File: config.mk
export PLATFORM = ihp-sg13g2
export DESIGN_NAME = tlp_send
export DESIGN_NICKNAME = d
export VERILOG_FILES = /design/src/rtl/tlp_xcvr_pkg.sv /design/src/rtl/tlp_send.sv
export SDC_FILE = /design/constraint.sdc
export NUM_CORES = 1
export LEC_CHECK = 0
export ABC_AREA = 0
export BUFFER_PORTS_ARGS = -buffer_cell sg13g2_buf_2
export CAP_MARGIN = 20
export CORE_MARGIN = 20
export CORE_UTILIZATION = 43
export DETAILED_ROUTE_END_ITERATION = 10
export PLACE_DENSITY_LB_ADDON = 0.05
export SLEW_MARGIN = 30
export SYNTH_ARGS = -nofsm -noshare
export SYNTH_HDL_FRONTEND = slang
export SYNTH_SLANG_ARGS = --single-unit
export TNS_END_PERCENT = 100
File: constraint.sdc
create_clock -name pcieClk_in -period 1.1 [get_ports pcieClk_in]
set_input_delay 0.055 -clock pcieClk_in [delete_from_list [all_inputs] [get_ports pcieClk_in]]
set_output_delay 0.055 -clock pcieClk_in [all_outputs]
set_load 0.005 [all_outputs]
File: src/rtl/tlp_xcvr_pkg.sv
// tlp_xcvr_pkg: shared types for the PCIe endpoint TLP transmit/receive path.
//   - Action:         action word handed from tlp_recv to tlp_send
//   - Completion0/1:  CplD header beats (3DW header, 64-bit beats)
//   - RdReq0/1:       MRd header beats (3DW header, 64-bit beats)
//   - fmt/typ codes and the DMA read size
package tlp_xcvr_pkg;

  typedef logic [15:0] BusID;
  typedef logic [3:0]  ExtChan;

  // Two-bit kind field; codes other than these two are legal on the wire
  // and are silently dropped by the transmitter.
  typedef enum logic [1:0] {
    REG_READ  = 2'd0,
    REG_WRITE = 2'd1
  } ActionKind;

  typedef struct packed {
    ActionKind   kind;
    ExtChan      chan;
    logic [31:0] data;
    BusID        reqID;
    logic [7:0]  tag;
  } Action;

  localparam logic [2:0] FMT_H3DW_NODATA   = 3'b000;
  localparam logic [2:0] FMT_H3DW_WITHDATA = 3'b010;
  localparam logic [4:0] TYP_MEM_RW_REQ    = 5'b00000;
  localparam logic [4:0] TYP_COMPLETION    = 5'b01010;

  // One DMA read fetches 16 quadwords (128 bytes) = 32 dwords.
  localparam int DMA_QWS = 16;
  localparam logic [9:0] DMA_LEN_DW = 10'(DMA_QWS * 2);

  // Header DW0, common to every TLP we emit (TC, attributes, TD, EP all 0).
  typedef struct packed {
    logic [2:0] fmt;
    logic [4:0] typ;
    logic [7:0] rsvd_tc;
    logic [5:0] rsvd_attr;
    logic [9:0] length;
  } HdrDw0;

  typedef struct packed {
    BusID        completerID;
    logic [2:0]  status;
    logic        bcm;
    logic [11:0] byteCount;
    HdrDw0       dw0;
  } Completion0;

  typedef struct packed {
    logic [31:0] rsvd_hi;
    BusID        reqID;
    logic [7:0]  tag;
    logic        rsvd_la;
    logic [6:0]  lowerAddr;
  } Completion1;

  typedef struct packed {
    BusID       reqID;
    logic [7:0] tag;
    logic [3:0] lastBE;
    logic [3:0] firstBE;
    HdrDw0      dw0;
  } RdReq0;

  typedef struct packed {
    logic [31:0] rsvd_hi;
    logic [24:0] addr;
    logic [6:0]  rsvd_lo;
  } RdReq1;

  function automatic HdrDw0 mk_dw0(input logic [2:0] fmt, input logic [4:0] typ,
                                   input logic [9:0] len);
    HdrDw0 h;
    h           = '0;
    h.fmt       = fmt;
    h.typ       = typ;
    h.length    = len;
    return h;
  endfunction

endpackage

File: src/rtl/tlp_send.sv
// tlp_send: transmit-side TLP engine.
//   Inputs : pcieClk_in/pcieRst_in (sync, active-high), cfgBusID_in,
//            action stream (actData_in/actValid_in), register read data
//            (cpuRdData_in), DMA request (dmaReqAddr_in/dmaReqValid_in),
//            TX backpressure (txReady_in).
//   Outputs: actReady_out, register strobes (cpuChan_out, cpuWrData_out,
//            cpuWrValid_out, cpuRdValid_out), dmaReqReady_out and the
//            Avalon-ST TX beat (txData_out, txValid_out, txSOP_out, txEOP_out).
// REG_READ -> 3-beat CplD, REG_WRITE -> one-cycle strobe, DMA -> 2-beat MRd.
module tlp_send
  import tlp_xcvr_pkg::*;
(
  input  logic        pcieClk_in,
  input  logic        pcieRst_in,
  input  BusID        cfgBusID_in,
  input  Action       actData_in,
  input  logic        actValid_in,
  output logic        actReady_out,
  output ExtChan      cpuChan_out,
  output logic [31:0] cpuWrData_out,
  output logic        cpuWrValid_out,
  output logic        cpuRdValid_out,
  input  logic [31:0] cpuRdData_in,
  input  logic [31:0] dmaReqAddr_in,
  input  logic        dmaReqValid_in,
  output logic        dmaReqReady_out,
  output logic [63:0] txData_out,
  output logic        txValid_out,
  output logic        txSOP_out,
  output logic        txEOP_out,
  input  logic        txReady_in
);

  typedef enum logic [2:0] {
    S_IDLE, S_RDWAIT, S_CPL0, S_CPL1, S_CPL2, S_DMA0, S_DMA1
  } State;

  State        r_state;
  BusID        r_reqID;
  logic [7:0]  r_tag;
  ExtChan      r_chan;
  logic [31:0] r_rdData;
  logic [24:0] r_dmaAddr;

  logic       w_idle;
  Completion0 w_cpl0;
  Completion1 w_cpl1;
  RdReq0      w_rd0;
  RdReq1      w_rd1;

  assign w_idle = (r_state == S_IDLE);

  always_ff @(posedge pcieClk_in) begin
    if (pcieRst_in) begin
      r_state <= S_IDLE;
    end else begin
      case (r_state)
        S_IDLE: begin
          // Actions win over DMA; writes and unknown kinds stay in IDLE.
          if (actValid_in) begin
            if (actData_in.kind == REG_READ) begin
              r_reqID <= actData_in.reqID;
              r_tag   <= actData_in.tag;
              r_chan  <= actData_in.chan;
              r_state <= S_RDWAIT;
            end
          end else if (dmaReqValid_in) begin
            r_dmaAddr <= dmaReqAddr_in[31:7];
            r_state   <= S_DMA0;
          end
        end
        S_RDWAIT: begin
          r_rdData <= cpuRdData_in;
          r_state  <= S_CPL0;
        end
        S_CPL0: if (txReady_in) r_state <= S_CPL1;
        S_CPL1: if (txReady_in) r_state <= S_CPL2;
        S_CPL2: if (txReady_in) r_state <= S_IDLE;
        S_DMA0: if (txReady_in) r_state <= S_DMA1;
        S_DMA1: if (txReady_in) r_state <= S_IDLE;
        default: r_state <= S_IDLE;
      endcase
    end
  end

  // Header beats are built from latched fields, so they stay stable while
  // the core stalls us.
  always_comb begin
    w_cpl0             = '0;
    w_cpl0.dw0         = mk_dw0(FMT_H3DW_WITHDATA, TYP_COMPLETION, 10'd1);
    w_cpl0.completerID = cfgBusID_in;
    w_cpl0.byteCount   = 12'd4;

    w_cpl1             = '0;
    w_cpl1.reqID       = r_reqID;
    w_cpl1.tag         = r_tag;
    w_cpl1.lowerAddr   = {r_chan, 3'b000};  // 8-byte register stride

    w_rd0              = '0;
    w_rd0.dw0          = mk_dw0(FMT_H3DW_NODATA, TYP_MEM_RW_REQ, DMA_LEN_DW);
    w_rd0.reqID        = cfgBusID_in;
    w_rd0.lastBE       = 4'hF;
    w_rd0.firstBE      = 4'hF;

    w_rd1              = '0;
    w_rd1.addr         = r_dmaAddr;
  end

  always_comb begin
    actReady_out    = w_idle;
    dmaReqReady_out = w_idle && !actValid_in;
    cpuChan_out     = w_idle ? actData_in.chan : r_chan;
    cpuWrData_out   = actData_in.data;
    cpuWrValid_out  = w_idle && actValid_in && (actData_in.kind == REG_WRITE);
    cpuRdValid_out  = w_idle && actValid_in && (actData_in.kind == REG_READ);

    txValid_out = 1'b0;
    txSOP_out   = 1'b0;
    txEOP_out   = 1'b0;
    txData_out  = '0;
    case (r_state)
      S_CPL0: begin txValid_out = 1'b1; txSOP_out = 1'b1; txData_out = w_cpl0; end
      S_CPL1: begin txValid_out = 1'b1; txData_out = w_cpl1; end
      S_CPL2: begin txValid_out = 1'b1; txEOP_out = 1'b1; txData_out = {32'h0, r_rdData}; end
      S_DMA0: begin txValid_out = 1'b1; txSOP_out = 1'b1; txData_out = w_rd0; end
      S_DMA1: begin txValid_out = 1'b1; txEOP_out = 1'b1; txData_out = w_rd1; end
      default: ;
    endcase
  end

endmodule
File: ihp-sg13g2_excerpts/config.mk
# From ihp-sg13g2/config.mk (excerpt)
# The design's config.mk overrides what is set with ?=.
export DONT_USE_CELLS += \
sg13g2_lgcp_1 \
sg13g2_sighold \
sg13g2_slgcp_1 \
sg13g2_dfrbp_2
export MIN_ROUTING_LAYER    ?= Metal2
export MAX_ROUTING_LAYER    ?= Metal5
File: ihp-sg13g2_excerpts/tech.lef
# From ihp-sg13g2/lef/sg13g2_tech.lef (excerpt)
LAYER Metal2
  TYPE ROUTING ;
  DIRECTION VERTICAL ;
  PITCH 0.48 ;
  WIDTH 0.20 ;
END Metal2
LAYER Metal3
  TYPE ROUTING ;
  DIRECTION HORIZONTAL ;
  PITCH 0.42 ;
  WIDTH 0.20 ;
END Metal3
LAYER Metal4
  TYPE ROUTING ;
  DIRECTION VERTICAL ;
  PITCH 0.48 ;
  WIDTH 0.20 ;
END Metal4
LAYER Metal5
  TYPE ROUTING ;
  DIRECTION HORIZONTAL ;
  PITCH 0.42 ;
  WIDTH 0.20 ;
END Metal5
# From ihp-sg13g2/lef/sg13g2_stdcell.lef (excerpt)
SITE CoreSite
  CLASS CORE ;
  SIZE 0.48 BY 3.78 ;
END CoreSite
File: ihp-sg13g2_excerpts/setRC.tcl
# From ihp-sg13g2/setRC.tcl (excerpt)
# kohm/um and pF/um, for estimates until the routed wires are extracted.
set_layer_rc -layer Metal2 -resistance 2.53519E-03 -capacitance 1.69121E-04
set_layer_rc -layer Metal3 -resistance 1.54329E-03 -capacitance 1.82832E-04
set_layer_rc -layer Metal4 -resistance 6.31424E-04 -capacitance 1.66454E-04
set_layer_rc -layer Metal5 -resistance 6.84051E-04 -capacitance 8.57431E-05
set_wire_rc -signal -resistance 2.07259E-03 -capacitance 1.73072E-04
set_wire_rc -clock -resistance 2.48603E-03 -capacitance 1.44812E-04
File: ihp-sg13g2_excerpts/cells.lib
/* Excerpt of the cell library that the flow read, with its values unchanged. It holds, for a
   selection of cell families, the type with the most total area after synthesis of the first run.
   It also covers part of the worst setup path after synthesis of the first run. Delay tables are
   given for some arcs of that path. Other cells, attributes and tables are omitted. */
/* ihp-sg13g2/lib/sg13g2_stdcell_typ_1p20V_25C.lib */
library (sg13g2_stdcell_typ_1p20V_25C) {
  delay_model : table_lookup;
  capacitive_load_unit (1,pf);
  leakage_power_unit : "1pW";
  time_unit : "1ns";
  voltage_unit : "1V";
  nom_temperature : 25;
  nom_voltage : 1.2;
  operating_conditions (sg13g2_stdcell_typ_1p20V_25C) {
    process : 1;
    temperature : 25;
    voltage : 1.2;
  }
  lu_table_template (TIMING_DELAY_7x7ds1) {
    variable_1 : input_net_transition;
    variable_2 : total_output_net_capacitance;
  }
  cell (sg13g2_buf_1) {
    area : 7.2576;
    cell_leakage_power : 110.317;
    pin (X) {
      direction : "output";
      function : "A";
    }
    pin (A) {
      direction : "input";
      capacitance : 0.00226339;
    }
  }
  cell (sg13g2_dfrbpq_1) {
    area : 48.9888;
    cell_leakage_power : 510.516;
    pin (Q) {
      direction : "output";
      function : "IQ";
    }
    pin (CLK) {
      direction : "input";
      capacitance : 0.00276968;
    }
    pin (D) {
      direction : "input";
      capacitance : 0.00141962;
    }
    pin (RESET_B) {
      direction : "input";
      capacitance : 0.00508666;
    }
    ff (IQ,IQN) {
      clear : "RESET_B'";
      clocked_on : "CLK";
      next_state : "D";
    }
  }
  cell (sg13g2_mux2_1) {
    area : 18.144;
    cell_leakage_power : 246.339;
    pin (X) {
      direction : "output";
      function : "(!S*A0)+(S*A1)";
    }
    pin (A0) {
      direction : "input";
      capacitance : 0.00278055;
    }
    pin (A1) {
      direction : "input";
      capacitance : 0.00288461;
    }
    pin (S) {
      direction : "input";
      capacitance : 0.00505031;
    }
  }
  cell (sg13g2_nor3_2) {
    area : 16.3296;
    pin (Y) {
      direction : "output";
      function : "!(A+B+C)";
      timing () {
        related_pin : "B";
        timing_sense : negative_unate;
        timing_type : combinational;
        cell_rise (TIMING_DELAY_7x7ds1) {
          index_1 ("0.0186, 0.0966, 0.174, 0.3294, 0.6408, 1.263, 2.5074");
          index_2 ("0.001, 0.0468, 0.078, 0.1296, 0.216, 0.36, 0.6");
          values ( \
            "0.0646975, 0.269395, 0.406645, 0.633352, 1.01275, 1.64505, 2.69874", \
            "0.0892436, 0.298488, 0.43628, 0.663492, 1.04352, 1.67575, 2.72967", \
            "0.103805, 0.324675, 0.46273, 0.689967, 1.07028, 1.70316, 2.75697", \
            "0.121817, 0.374676, 0.516109, 0.744561, 1.12484, 1.75806, 2.81241", \
            "0.144463, 0.459076, 0.61494, 0.853322, 1.23753, 1.87139, 2.92623", \
            "0.178861, 0.584793, 0.771326, 1.04058, 1.44919, 2.09473, 3.1501", \
            "0.233236, 0.762208, 1.00207, 1.33103, 1.8054, 2.50736, 3.5984" \
          );
        }
      }
    }
    pin (A) {
      direction : "input";
      capacitance : 0.00575969;
    }
    pin (B) {
      direction : "input";
      capacitance : 0.0057518;
    }
    pin (C) {
      direction : "input";
      capacitance : 0.00557185;
    }
  }
  cell (sg13g2_or3_1) {
    area : 12.7008;
    pin (X) {
      direction : "output";
      function : "(A+B+C)";
      timing () {
        related_pin : "B";
        timing_sense : positive_unate;
        timing_type : combinational;
        cell_fall (TIMING_DELAY_7x7ds1) {
          index_1 ("0.0186, 0.0966, 0.174, 0.3294, 0.6408, 1.263, 2.5074");
          index_2 ("0.001, 0.0234, 0.039, 0.0648, 0.108, 0.18, 0.3");
          values ( \
            "0.128107, 0.203094, 0.240933, 0.300179, 0.396809, 0.556906, 0.823261", \
            "0.156272, 0.231527, 0.269774, 0.328907, 0.425563, 0.585704, 0.852069", \
            "0.177169, 0.254006, 0.292505, 0.351961, 0.448708, 0.608977, 0.87564", \
            "0.209146, 0.28931, 0.328312, 0.388304, 0.485781, 0.645965, 0.91237", \
            "0.253286, 0.340232, 0.380473, 0.440705, 0.538595, 0.699444, 0.966367", \
            "0.31122, 0.411361, 0.453286, 0.516435, 0.613602, 0.774322, 1.04102", \
            "0.38955, 0.50993, 0.557556, 0.623937, 0.725409, 0.886033, 1.15326" \
          );
        }
      }
    }
    pin (A) {
      direction : "input";
      capacitance : 0.00259423;
    }
    pin (B) {
      direction : "input";
      capacitance : 0.00252763;
    }
    pin (C) {
      direction : "input";
      capacitance : 0.00240308;
    }
  }
}
**Word level (Yosys, flattened, before mapping)**

Cells that the tools add are included.

- Register bits: 88
- Input port bits: 147
- Output and inout port bits: 107
- Logic and storage cells: 48

- Equal/unequal tests: 13
- Muxes and demuxes: 13
- Bitwise operators: 2
- Reduce and logical (&&, ||, !) cells: 14

Operators by type and width:

| operator | count |
|---|---|
| one-hot mux 64 bit (5 select lines) | 1 |
| 2-to-1 mux 3 bit | 7 |
| one-hot mux 3 bit (6 select lines) | 1 |
| equality test 3 bit, second input constant | 3 |
| AND reduction 4 bit | 2 |
| equality test 3 x 2 -> 1 bit, second input constant | 2 |
| inequality test 2 bit, second input constant | 3 |
| AND reduction 6 bit | 1 |
| OR reduction 5 bit | 1 |
| logical AND 1 bit | 4 |
| 2-to-1 mux 4 bit | 1 |
| OR reduction 2 bit | 2 |
| equality test 3 x 1 -> 1 bit, second input constant | 1 |
| logical NOT 3 bit | 1 |
| 2-to-1 mux 1 bit | 3 |
| inequality test 3 x 2 -> 1 bit, second input constant | 1 |
| inequality test 3 bit, second input constant | 1 |
| equality test 2 x 1 -> 1 bit, second input constant | 1 |
| logical NOT 2 bit | 1 |
| inequality test 2 x 1 -> 1 bit, second input constant | 1 |
| inverter 1 bit | 2 |
| AND reduction 2 bit | 1 |
| logical NOT 1 bit | 1 |

**Longest topological paths before layout**

Gate-level depths: netlist of the first run.

- Depth in word-level cells: 4
- Depth in mapped cells: 8
- Depth with buffers taken out: 4

**Least setup slack after synthesis of the first run**

OpenSTA, ideal clock, no wires.

- Path kind: register to register
- Start point: register r_state[0]
- End point: register r_chan[3]
- Setup time: 0.122 ns
- Data arrival time: 1.009 ns
- Data required time: 0.978 ns
- Slack: -0.031 ns
- Stages on the path, launching flop included: 9
- Buffers on the path: 4
- Clock period less this slack: 1.131 ns
- Cell sequence: dfrbpq_1 -> buf_4 -> or3_1 -> buf_4 -> nor3_2 -> and2_1 -> buf_8 -> buf_16 -> mux2_1

- Cells in the longest elaborated chain, start to end: 2

RTL lines:

| element | line | source |
|---|---|---|
| from (decl) | tlp_send.sv:38 | `State r_state;` |
| from (signal assigned) | tlp_send.sv:55 | `r_state <= S_IDLE;` |
| from (signal assigned) | tlp_send.sv:65 | `r_state <= S_RDWAIT;` |
| from (signal assigned) | tlp_send.sv:69 | `r_state <= S_DMA0;` |
| logical NOT 3 bit | tlp_send.sv:57 | `case (r_state)` |
| AND reduction 4 bit (no source line) | n/a |  |
| to (signal assigned) | tlp_send.sv:64 | `r_chan <= actData_in.chan;` |
| to (decl) | tlp_send.sv:41 | `ExtChan r_chan;` |

Every way passes these cells.
A chain may end at the register's enable or synchronous reset.

**Worst setup path in the final report of the first run**

- Start point: register r_state[2]
- End point: output txData_out[22]

- Cells in the longest elaborated chain, start to end: 2
- Elaborated cells on any way between the ends: 6
- Those cells by class: 5 x eq/ne; 1 x mux

RTL lines:

| element | line | source |
|---|---|---|
| equality test 3 bit or equality test 3 x 2 -> 1 bit (tied branches) | tlp_send.sv:121 | `case (r_state)` |
| one-hot mux 64 bit (5 select lines) (*) | tlp_send.sv:121 |  |
| to (decl) | tlp_send.sv:27 | `output logic [63:0] txData_out,` |

Mark *: on every way between the ends. The rest lies on a longest branch, timed or not.

**The excerpt's cells in the synthesized netlist of the first run**

Cells by type:

| cell type | count | area of all instances (um^2) |
|---|---|---|
| dfrbpq_1 | 88 | 4311.0 |
| mux2_1 | 111 | 2014.0 |
| buf_1 | 58 | 420.9 |
| nor3_2 | 1 | 16.3 |
| or3_1 | 1 | 12.7 |
| types not in the excerpt (23) | 144 | 1403.2 |
| all cells | 403 | 8178.2 |

**Cell delays on the worst setup path before layout of the first run**

OpenSTA, ideal clock, no wires.

- Path kind: register to register
- Clock arrival at the launching flip-flop: 0.0000 ns

Arcs:

| cell type | pins | transitions | slew at the input (ns) | load capacitance (pF) | arc delay (ns) | arrival at the output (ns) |
|---|---|---|---|---|---|---|
| dfrbpq_1 | CLK->Q | rise->fall | 0.0000 | 0.0036 | 0.1515 | 0.1515 |
| buf_4 | A->X | fall->fall | 0.0218 | 0.0230 | 0.0793 | 0.2308 |
| or3_1 | B->X | fall->fall | 0.0325 | 0.0036 | 0.1416 | 0.3724 |
| buf_4 | A->X | fall->fall | 0.0359 | 0.0259 | 0.0881 | 0.4606 |
| nor3_2 | B->Y | fall->rise | 0.0350 | 0.0076 | 0.0995 | 0.5600 |
| and2_1 | B->X | rise->rise | 0.0896 | 0.0087 | 0.1229 | 0.6829 |
| buf_8 | A->X | rise->rise | 0.0497 | 0.0754 | 0.1003 | 0.7832 |
| buf_16 | A->X | rise->rise | 0.0514 | 0.0510 | 0.0818 | 0.8650 |
| mux2_1 | S->X | rise->fall | 0.0280 | 0.0014 | 0.1439 | 1.0089 |

- Data arrival time: 1.0089 ns
- Data required time: 0.9783 ns
- Slack: -0.0306 ns

==> run summary, run 1 <==
The flow ran to the end, but the final reports show violations. The checks that failed: fanout limit, setup timing. The leading area contributor after synthesis is sg13g2_dfrbpq_1. VDD sags by at most 8340 uV. No sink is reached through more buffers than the 2 on the longest clock path. The total congestion overflow is 0. The placer congestion estimate came out at 0.536.

Data on the critical path arrives at its endpoint at 1220 ps. The count of state elements after synthesis came out at approximately 90. Global routing used 8.50% of the available tracks.

The tightest hold margin is 93.6 ps. The clock latency at the later pin of the worst-skew pair is 330 ps. The final worst clock skew is 2.92 ps. During I/O placement, the number of pins put on the boundary was approximately 250.

The area growth from synthesis to final layout is 62.9%. The library cells used most frequently in the layout, excluding fill and tap cells, are 180 x sg13g2_buf_2, 111 x sg13g2_mux2_1, 88 x sg13g2_tiehi. The number of global-route vias before repair is 4223. The slew at the pin closest to its max-slew limit is 188 ps.

For this design the static power due to leakage is 447 nW. The final hold violation count came out at 0. Of the available clock period, the critical path in the final layout requires 115%.

In this run the standard cell core region covers 0.0182 mm^2. The final number of setup-violating endpoints came out at 97. The max-slew violation count came to 0. The detail-routed net length per standard cell came out at 25.7 um. The number of nets with antenna violations after routing is 0. The combined area of all synthesized cells came out at between 0.008 and 0.009 mm^2.

The starting utilization of the core area is 44.9%. After global routing, the most crowded layer is Metal2. The first-pass iteration count of the detailed router is 4.

The fraction of the core area covered by cells at the end of the flow came out at 73.1%. The TritonCTS clock tree is done. The area used by sequential logic in the layout is 0.00432 mm^2. The critical path launch point type is a register. The design draws 11.2 mW. The reported max-cap violation count came out at 0. The first-pass GRT wire length came out at approximately 30 mm. The number of warnings issued by yosys came out at 1.

The Metal4 demand-to-capacity share in global routing came out at 0.576%. The gate count of the mapped netlist came out at 403. The flow inserted 0 tap cells. The most used flip-flop cell after synthesis is sg13g2_dfrbpq_1. The vertical die dimension came out at approximately 180 um.

The wire length after detailed routing came out at roughly 20 mm. Of the post-synthesis cell area, the dominant cell type holds a little over half. Setup repair after global routing could not meet its margin everywhere.

The worst setup path is captured at an output pin. Summed over all nets, the half-perimeter wirelength after detailed placement is between 15 and 20 mm. The total clock buffers created by CTS came out at 17. The reg-to-reg setup timing slack came out at -140 ps. The fmax came out at 787 MHz.

The fill cell total of the finished layout is 780. The number of max-fanout violations in the final report was 1. The clock sink count is 88.

The violation count after the first detailed-routing iteration is between 100 and 150. The clock root buffer master is sg13g2_buf_4. The largest driver fanout on the critical path is 8. In the final routing, the length of wire on Metal2 measures roughly 12 mm. The mean instance size in the synthesized netlist is 20.3 um^2. The headroom to the max-slew limit came out at 92.5%.

Dividing total power by cell area gives a power density of about 840 mW/mm^2. In the routed design, unresolved DRC markers number 0. The largest net degree at the start of global routing is 17.

The Metal2 track demand over resource came out at 22.2%. The worst setup path is of the reg2out kind. The clock tree synthesis step divided the H-tree into 4 levels. The unique cell type count in the Yosys netlist came out at 28.

In this run the horizontal extent of the chip is 178 um. The cell count of the worst hold path is 4. The cell count of the worst reg-to-reg path is 8. The minimum period implied by the final worst setup slack came out at 1270 ps. The most frequent standard cell in the layout excluding fill and tap cells is sg13g2_buf_2. The final net count came out at 930. The die covers 0.0317 mm^2.

Buffers placed on the I/O ports in this run total 174. The multi-input combinational cells in the finished layout cover a total of around 0.0031 mm^2. The detail-routed via count per cell came out at 4.79. The required time reported for the critical path endpoint came out at approximately 1000 ps. After detailed routing, the Metal3 layer carries between 8 and 9 mm of wire. The fraction of layout cells with a size suffix above 1 came out at 33.8%. The Metal3 global-route usage came out at 12.4%.

The Metal4 wirelength from detailed routing is 534 um. The clock transition at the registers of the reported paths came out at 40 ps. Yosys attributes the largest share of cell area to sg13g2_dfrbpq_1 53%, sg13g2_mux2_1 25%, sg13g2_buf_1 5.1%.

The number of antenna violations at the first check in global routing came to 0. After routing, the total negative slack on setup checks comes to -11600 ps. The number of antenna diodes in the final layout is 0. The total number of vias came out at 3778. The tightest min-delay check is of the in2reg type. The share of the Yosys chip area taken by registers is 52.7%. Row generation in the floorplan step produced 35 rows.

The worst-case setup margin in the final layout is -170 ps.
## metrics by stage
| step | instances | worst slack [ps] | instance area (um^2) |
|---|---|---|---|
| floorplan | 497 | -27.2 | 8910 |
| global placement | 649 | -52.1 | 10400 |
| detailed placement | 649 | -75.2 | 10400 |
| CTS | 780 | -190 | 13000 |
| global route | 789 | -254 | 13300 |
| finish | 789 | -170 | 13300 |
## Yosys cell counts, types with 2 or more instances
cell,number
sg13g2_nor2b_1,26
sg13g2_buf_1,58
sg13g2_inv_1,33
sg13g2_nor2_1,4
sg13g2_nand2_1,2
sg13g2_buf_2,5
sg13g2_nor3_1,2
sg13g2_buf_4,2
sg13g2_xor2_1,2
sg13g2_nand2b_1,5
sg13g2_o21ai_1,7
sg13g2_buf_8,4
sg13g2_mux2_1,111
sg13g2_a221oi_1,2
sg13g2_buf_16,2
sg13g2_a22oi_1,29
sg13g2_a21oi_1,3
sg13g2_dfrbpq_1,88
sg13g2_and2_1,9
## where the power goes
| part | switching (mW) | internal (mW) |
|---|---|---|
| sequential | 0.448 | 6.11 |
| combinational | 0.848 | 1.84 |
| clock | 0.840 | 1.12 |
## registers in the layout (all words and copies together) (netlist names)
signal and flops:
r_rdData 32, r_dmaAddr 25, r_chan 4, r_tag 8, r_reqID 16, r_state 3
## timing repair
| item | 4_1_cts | 5_1_grt |
|---|---|---|
| setup endpoints to repair | 112 | 143 |
| hold buffers | 87 | 0 |
| endpoints found under the hold margin | 88 | 0 |
| pin swaps | 21 | 4 |
| resized for setup | 62 | 32 |
| setup buffers | 23 | 13 |
## critical path: stages (launching register included)
cell	delay [ps]
sg13g2_dfrbpq_2	190
sg13g2_buf_8	80
sg13g2_buf_16	70
sg13g2_nor2b_2	50
sg13g2_and2_2	170
sg13g2_buf_8	110
sg13g2_a22oi_1	70
sg13g2_inv_1	50
sg13g2_buf_2	90
## worst paths after layout
path	end	startpoint
worst max-delay path	txData_out[22]	r_state[2]$_SDFFE_PP0P_
worst min-delay path	r_state[0]$_SDFFE_PP0P_	dmaReqValid_in
worst max register to register	r_reqID[4]$_DFFE_PP_	r_state[1]$_SDFFE_PP0P_
worst min register to register	r_rdData[18]$_DFFE_PP_	r_rdData[18]$_DFFE_PP_
## per-layer routing
| metal | up-vias | part of all wire (%) |
|---|---|---|
| Metal3 | 87 | 40 |
| Metal2 | 1621 | 57 |
| Metal4 | 0 | 2.6 |
| Metal1 | 2070 | - |
| Metal5 | - | 0 |
## kinds of logic after synthesis
logic type | share of synthesized area, %
buffers and inverters | 10.6
AND/OR/NAND/NOR | 6.01
AO/OA/AOI/OAI | 5.47
multiplexers | 24.6
XOR/XNOR | 0.355
flip-flops | 52.7
other | 0.177
## cell type report
type / instances / share of cell area (%)
repair buffers: 338 / 34.8
inverters: 34 / 1.43
clock inverters: 8 / 0.327
tie cells: 96 / 5.23
flip-flops and latches: 88 / 32.4
multi-input cells: 208 / 22.9
clock buffers: 17 / 2.94
(Power assumes the default switching activity.)
==> inputs of run 2 (changes only) <==
==> constraint.sdc (replaced) <==
create_clock -name pcieClk_in -period 1.1 [get_ports pcieClk_in]
set_input_delay 0.275 -clock pcieClk_in [delete_from_list [all_inputs] [get_ports pcieClk_in]]
set_output_delay 0.275 -clock pcieClk_in [all_outputs]
set_load 0.005 [all_outputs]
==> run 2 against run 1 <==
  * The run still ends with fanout limit, setup timing unresolved
  * Fmax down 12%
  * Global-route usage decreased by 0.55 points
  * Non-clock buffer count is 73 lower
  * Sequential cell count unchanged
  * Combinational power fell by 8.2%
  * Total power decreased by 1.9%
  * Cell count shrank 9.3%
  * Critical path depth is 1 lower
  * Die area unchanged
  * Wire length is 7.0% lower
  * Sequential share of layout area is 3.9 points higher
==> run summary, run 2 (synthesized netlist as in run 1, its figures left out) <==
The total number of vias came to 3490 (-7.6%). The power density over cell area was 924 mW/mm^2 (+9.8%). The number of global-route vias before repair came out at 3884 (-8.0%). The fmax was 695 MHz (-12%).

The fraction of the core area covered by cells at the end of the flow is 65.3% (-7.8 points). The post-route clock period utilization is 131% (+15 points). The worst setup path is captured at an output pin.

The largest net degree at the start of global routing came out at 17 (unchanged). The maximum vdd ir drop is 34700 uV (+320%). The area growth from synthesis to layout is 45.5%. The headroom to the max-slew limit was 92.6% (about the same).

The die width came out at 178 um (unchanged). The final net count was 857 (-7.8%). The violation count after the first detailed-routing iteration was 145 (+12%). For hold timing, the worst endpoint is r_tag[3]$_DFFE_PP_. The wire length after detailed routing came to 18.9 mm (-7.0%). The final reports fail on fanout limit, setup timing. The number of nets with antenna violations after routing is 0 (unchanged). Setup repair after global routing could not meet its margin everywhere. Counting flops per register, the top entry is r_rdData.

In the layout the commonest cells are 186 x sg13g2_buf_2, 111 x sg13g2_mux2_1, 88 x sg13g2_tiehi. The cell count after placement is 663 (+2.2%). The Metal2 layer wirelength in the final routing came out at 9.46 mm (-18%). The fill cell total of the finished layout came to 930 (+19%). The H-tree depth was 4 (unchanged). The total clock buffers created by CTS came to 17 (unchanged).

The number of placed I/O pins is 254 (unchanged). The cell leakage power is 493 nW (+10%). The final hold violation count is 0 (unchanged). The max-slew violation count is 0 (unchanged). The fraction of layout cells with a size suffix above 1 is 37.6% (+3.7 points). The number of buffers inserted by hold repair at cts came to 0 (-100%). The minimum period implied by the final worst setup slack came out at 1440 ps (+168 ps). The cell count of the worst hold path was 2 (-2).

The final worst clock skew is 2.84 ps (-0.0862 ps). The inserted tap cell count came out at 0 (unchanged). The cell count of the worst reg-to-reg path came to 9 (+1). The tree is rooted in a sg13g2_buf_4. The accumulated negative setup slack is -28750 ps (-17150 ps). The number of buffer cells added on primary ports came out at 174 (unchanged). The antenna diode instance count is 0 (unchanged). The reg-to-reg setup timing slack is -200 ps (-60 ps).

The routed length on Metal3 is 8.94 mm (+9.1%). The total die area is 0.0317 mm^2 (unchanged). The slew at the pin closest to its max-slew limit is 187 ps (-1.31 ps). The data arrival time of the worst path is 1160 ps (-60 ps). The number of flip-flops under the largest register name came to 32 (unchanged). The detail-routed via count per cell is 4.87 (+1.8%). The startpoint identified for the worst register-to-register timing path is r_state[2]$_SDFFE_PP0P_. The detail-routed net length per standard cell is 26.3 um (+2.5%). The area inside the core boundary was 0.0182 mm^2 (unchanged). The flow ran to the end, but the final reports show violations.

The placer congestion estimate came out at 0.547 (+2.1%). The clock transition at the registers of the reported paths was 40 ps (about the same). The worst-case setup margin in the final layout is -338 ps (-168 ps). Leaving out fill and tap cells, the most frequent cell in the layout is sg13g2_buf_2. The number of buffers between clock root and the deepest sink came out at 2 (unchanged). The biggest cell delay along the critical path is 190 ps (about the same). The DRC violations left is 0 (unchanged). The worst setup path is launched from a register.

The vertical die dimension is 178 um (unchanged). The largest driver fanout on the critical path was 6 (-2). The first-pass GRT wire length came out at 27.7 mm (-7.6%).

The number of max-fanout violations in the final report is 1 (unchanged). The worst setup path is of the reg2out kind. The reported max-cap violation count came out at 0 (unchanged). The clock latency at the later pin of the worst-skew pair came out at 330 ps (about the same). The cell with the largest stage delay on the worst path is sg13g2_dfrbpq_2. The floorplan row count came out at 35 (unchanged).

The starting utilization of the core area is 44.9% (unchanged). The required time reported for the critical path endpoint came to 820 ps (-220 ps). The signal on the critical path passes through buf_8 > nor2b_2 > nor2b_2 > buf_2 > a22oi_1 > inv_1 > buf_2. The Metal4 wirelength from detailed routing came out at 451 um (-16%). The total congestion overflow was 0 (unchanged).

The number of antenna violations at the first check in global routing was 0 (unchanged). The first-pass iteration count of the detailed router is 4 (unchanged). The final number of setup-violating endpoints is 120 (+24%).

The startpoint identified for the worst hold timing path is actData_in[3]. The total routing usage reported by global routing is 7.95% (-0.55 points). The final HPWL from detailed placement is 15.2 mm (-0.53%). The largest registers in the layout are r_rdData x32, r_dmaAddr x25, r_reqID x16.

The final instance count without filler cells is 716 (-9.3%). TritonCTS built the clock tree. The clock sink count is 88 (unchanged).

The endpoint identified for the worst register-to-register timing path is r_reqID[0]$_DFFE_PP_. In this run the worst hold path is classified as in2reg.
[run 2: cell types whose count changed in the layout (fill, tap and decap cells not counted), sizes merged]
cell,before,now
dlygate4sd3,87,0
buf,268,282
[run 2: report_power, final]
group	internal [mW]	switching, mW	total [mW]
logic	1.67	0.806	2.47
clock network	1.12	0.845	1.96
registers	6.11	0.447	6.56
total	8.90	2.10	11.0
[run 2: cell type report]
cell class	count	area (um^2)	area share, %
Sequential cell	88	4320	36.3
Timing Repair Buffer	265	3220	27.1
Multi-Input combinational cell	208	3040	25.5
Tie cell	96	697	5.85
Clock buffer	17	392	3.29
Inverter	34	196	1.65
Clock inverter	8	43.5	0.366
[run 2: per-stage QoR]
step / total power [mW] / instance area (um^2) / hold slack, ps / setup WS (ps)
4_1_cts: 11.0 / 11600 / 116 / -329
2_1_floorplan: 7.94 / 8920 / 298 / -27.2
5_1_grt: 11.5 / 11900 / 101 / -421
3_3_place_gp: 8.71 / 10600 / 308 / -75.1
6_report: 11.0 / 11900 / 130 / -338
3_5_place_dp: 8.78 / 10600 / 310 / -81.4
[run 2: worst max path at each step]
stage                           to  slack (ps)                    start
2_1_floorplan  r_chan[3]$_DFFE_PP_         -30  r_state[0]$_SDFFE_PP0P_
6_report             txData_out[3]        -340  r_state[2]$_SDFFE_PP0P_
4_1_cts              txData_out[3]        -330  r_state[2]$_SDFFE_PP0P_
3_3_place_gp        txData_out[27]         -80  r_state[2]$_SDFFE_PP0P_
5_1_grt             txData_out[50]        -420  r_state[0]$_SDFFE_PP0P_
3_5_place_dp        txData_out[30]         -80  r_state[2]$_SDFFE_PP0P_
[run 2: repair_timing]
item | CTS | global route
cloned | 0 | 0
resized for setup | 58 | 25
pin swaps | 24 | 10
setup endpoints to repair | 118 | 141
setup buffers | 15 | 19
[run 2: critical path: cells and delay by family, from the launching register on]
kind                   cells  cell delay (ps)
buffers and inverters      4              310
AO/OA/AOI/OAI              1               60
AND/OR/NAND/NOR            2              270
flip-flops                 1              190
[run 2: metal layers]
layer / GRT usage [%] / vias up / share of wire (%)
Metal1: - / 1919 / -
Metal2: 18.5 / 1501 / 50
Metal3: 13.5 / 70 / 47
Metal4: 0.403 / 0 / 2.4
Metal5: 0 / - / 0
==> inputs of run 3 (changes only) <==
ABC_AREA = 1   (was 0)
==> run 3 against run 2 <==
  * The run still ends with fanout limit, setup timing unresolved
  * Clock skew rose by 0.61 ps
  * Setup slack barely moved
  * Utilization rose by 3.1 points
  * Largest cell class unchanged
  * Critical path depth rose by 2
  * Sequential share of layout area fell by 1.4 points
  * Via count rose by 10%
  * Global-route usage rose by 0.27 points
==> run summary, run 3 <==
The flow ran to the end, but the final reports show violations. The final reports fail on fanout limit, setup timing. The part of the power in combinational logic came to 31.4% (+8.9 points).

The combined area of all synthesized cells was 0.00808 mm^2 (-1.2%). The final number of setup-violating endpoints came to 122 (+1.7%). The register ranked first by flip-flop count is r_rdData.

The area growth from synthesis to final layout came out at 53.2%. The worst-case setup margin in the final layout is -338 ps (+0.490 ps). The vertical die dimension came out at 177 um (-0.46%). The most frequently used cell type in the post-synthesis netlist is sg13g2_nand2_1.

The final net count came out at 953 (+11%). The final hold violation count is 0 (unchanged). The clock transition at the registers of the reported paths is 30 ps (about the same).

The slew at the pin closest to its max-slew limit was 183 ps (-3.41 ps). The total routing usage reported by global routing is 8.23% (+0.27 points). The largest net degree at the start of global routing came out at 17 (unchanged). The number of global-route vias before repair came out at 4167 (+7.3%).

The Metal4 wirelength from detailed routing came out at 360 um (-20%). The path class of the tightest hold or removal check is in2reg. The number of flip-flops under the largest register name came out at 32 (unchanged). The library cell used most frequently in the layout, excluding fill and tap cells, is sg13g2_buf_2. The total number of vias is 3851 (+10%). The Metal2 layer wirelength in the final routing came out at 10.9 mm (+15%). The minimum period implied by the final worst setup slack came out at 1440 ps (-0.490 ps). The first-pass GRT wire length is 28.7 mm (+3.4%). The H-tree depth came out at 4 (unchanged). The post-route clock period utilization was 131% (about the same). The maximum vdd ir drop is 12800 uV (-63%). The slowest stage of the critical path is the sg13g2_dfrbpq_2 cell. The tightest hold margin is 87.0 ps (-42.8 ps).

The fmax came out at 696 MHz (about the same). The antenna diode instance count came out at 0 (unchanged). The gate count of the mapped netlist came out at 496 (+23%). The class of the most critical setup path is reg2out. Leaving out fill and tap cells, the most frequent cells in the layout are 180 x sg13g2_buf_2, 88 x sg13g2_tiehi, 85 x sg13g2_dfrbpq_1.

The detail-routed via count per cell is 4.74 (-2.7%). The cell count after placement was 750 (+13%). The number of max-fanout violations in the final report is 1 (unchanged).

The fill cell total of the finished layout came out at 889 (-4.4%). TritonCTS built the clock tree. By area the synthesized netlist is led by sg13g2_dfrbpq_1 53%, sg13g2_mux2_1 12%, sg13g2_nand2_1 10%. By instance count, the cell type seen most on the critical path is sg13g2_nand2_2. The clock sink count came out at 88 (unchanged). The total net switching power is 3.05 mW (+45%). The inserted tap cell count is 0 (unchanged).

The data arrival time of the worst path came out at 1160 ps (about the same). The cell leakage power is 465 nW (-5.7%). The clock latency at the later pin of the worst-skew pair is 330 ps (about the same).

The sequential cell fraction of total power was 53.7% (-5.9 points). The unique cell type count in the Yosys netlist is 23 (-18%). Traced cell by cell, the critical path runs through buf_1 > nand2_2 > nor2_2 > inv_2 > nand2_2 > inv_4 > buf_8 > nor2b_1 > buf_2. The first-pass iteration count of the detailed router came to 4 (unchanged).

Setup repair after global routing could not meet its margin everywhere. The power density over cell area is 1060 mW/mm^2 (+14%). The number of buffers between clock root and the deepest sink came out at 2 (unchanged). The final instance count without filler cells is 812 (+13%).

After detailed routing, no signal wire sits above Metal4. The cell sitting at the root of the clock tree is a sg13g2_buf_4. The final worst clock skew is 3.45 ps (+0.612 ps). The mean instance size in the synthesized netlist came to 16.3 um^2 (-20%). The share of Yosys cell area claimed by the top area cell type came out at 53.3% (+0.62 points). The biggest cell delay along the critical path is 210 ps (+20 ps). The design internal power was 10.0 mW (+13%).

The count of state elements after synthesis is 88 (unchanged). The relative contribution of the clock network to total power came out at 14.9% (-3.0 points). The die width is 177 um (-0.46%). The number of buffer cells added on primary ports came out at 174 (unchanged). The accumulated negative setup slack came out at -24260 ps (+4490 ps). The violation count after the first detailed-routing iteration is 141 (-2.8%).

The floorplan row count was 35 (unchanged). The total die area is 0.0314 mm^2 (-0.91%). The part of the Yosys area used for sequential elements was 53.3% (+0.62 points). The critical path endpoint category is an output pin. The number of placed I/O pins came to 254 (unchanged). The headroom to the max-slew limit came out at 92.7% (+0.14 points). The required time reported for the critical path endpoint is 820 ps (about the same).

The routed length on Metal3 came out at 8.80 mm (-1.6%). The switching share of total power is 23.3% (+4.2 points). The DRC violations left came out at 0 (unchanged). The number of buffers inserted by hold repair at cts came to 0 (unchanged). The largest total area in the synthesized netlist belongs to sg13g2_dfrbpq_1. The total power is 13.1 mW (+19%). In the final layout, the registers with the most flip-flops are r_rdData x32, r_dmaAddr x25, r_reqID x16. The fraction of layout cells with a size suffix above 1 is 40.0% (+2.5 points).

The total clock buffers created by CTS came to 17 (unchanged). The final HPWL from detailed placement came out at 15.8 mm (+3.8%). The detail-routed net length per standard cell is 24.7 um (-6.3%). The number of nets with antenna violations after routing is 0 (unchanged).

The number of antenna violations at the first check in global routing came out at 0 (unchanged). The max-slew violation count came out at 0 (unchanged). The number of warnings issued by yosys came out at 1 (unchanged). The placer congestion estimate came out at 0.568 (+3.8%). The largest driver fanout on the critical path is 6 (unchanged). After synthesis, the most frequently instantiated cells are 113 x sg13g2_nand2_1, 88 x sg13g2_dfrbpq_1, 54 x sg13g2_mux2_1. The most used flip-flop cell after synthesis is sg13g2_dfrbpq_1. The cell family contributing the most delay on the critical path is buffers and inverters. The starting utilization of the core area came out at 44.7% (-0.22 points). The critical path buffer and inverter count was 5 (+1).

The area inside the core boundary is 0.0181 mm^2 (-0.70%). The wire length after detailed routing came out at 20.0 mm (+6.3%). The total congestion overflow is 0 (unchanged).

The reported max-cap violation count is 0 (unchanged). STA classifies the critical path startpoint as a register.
==> run 3: metrics by stage <==
| stage | worst slack, ps | util, % | area (um^2) |
|---|---|---|---|
| after global placement | -91.6 | 58.0 | 10500 |
| final | -338 | 68.4 | 12400 |
| after global routing | -435 | 68.4 | 12400 |
| after floorplan | 1.89 | - | 8770 |
| after detailed placement | -115 | 58.0 | 10500 |
| after CTS | -338 | 64.1 | 11600 |
==> run 3: path summary, 6_finish.rpt <==
check	start	end	slack (ps)	depth (start not counted)
setup / recovery	r_state[0]$_SDFFE_PP0P_	txData_out[55]	-340	9
hold / removal	pcieRst_in	r_state[0]$_SDFFE_PP0P_	90	2
setup reg to reg	r_state[2]$_SDFFE_PP0P_	r_tag[3]$_DFFE_PP_	-110	10
hold reg to reg	r_dmaAddr[21]$_DFFE_PP_	r_dmaAddr[21]$_DFFE_PP_	290	2
==> run 3: power groups by stage <==
stage	Clock [mW]	Sequential, mW	Combinational (mW)
global route	2.11	7.16	4.47
CTS	2.00	7.01	3.49
finish	1.95	7.03	4.11
global placement	0	6.99	3.08
detailed placement	0	7.04	3.15
floorplan	0	6.85	1.84
==> run 3: layer usage <==
| layer | GRT usage [%] | up-vias |
|---|---|---|
| Metal5 | 0 | - |
| Metal4 | 0.350 | 0 |
| Metal3 | 13.4 | 45 |
| Metal2 | 19.9 | 1668 |
| Metal1 | - | 2138 |
==> run 3: cells by family after synthesis <==
logic type             count (synthesis)  synth area share [%]
DFF                                   88                  53.3
buffers and inverters                117                  10.7
muxes                                 54                  12.1
and+or+nand+nor                      189                  18.5
other                                  2                 0.180
AOI/OAI and AO/OA                     46                  5.16
==> run 3: area by class of cell <==
| type | instances | area [um^2] | share of cell area, % |
|---|---|---|---|
| flip-flops and latches | 88 | 4320 | 34.8 |
| repair buffers | 269 | 3550 | 28.6 |
| multi-input cells | 289 | 3110 | 25.1 |
| tie cells | 96 | 697 | 5.62 |
| clock buffers | 17 | 392 | 3.16 |
| inverters | 45 | 279 | 2.26 |
| clock inverters | 8 | 43.5 | 0.352 |
==> run 3: repair_timing <==
action | 4_1_cts | 5_1_grt
endpoints found under the setup margin | 122 | 147
hold endpoints to repair | 0 | 0
gates resized for setup | 59 | 87
pin swaps | 11 | 31
setup buffers | 19 | 23
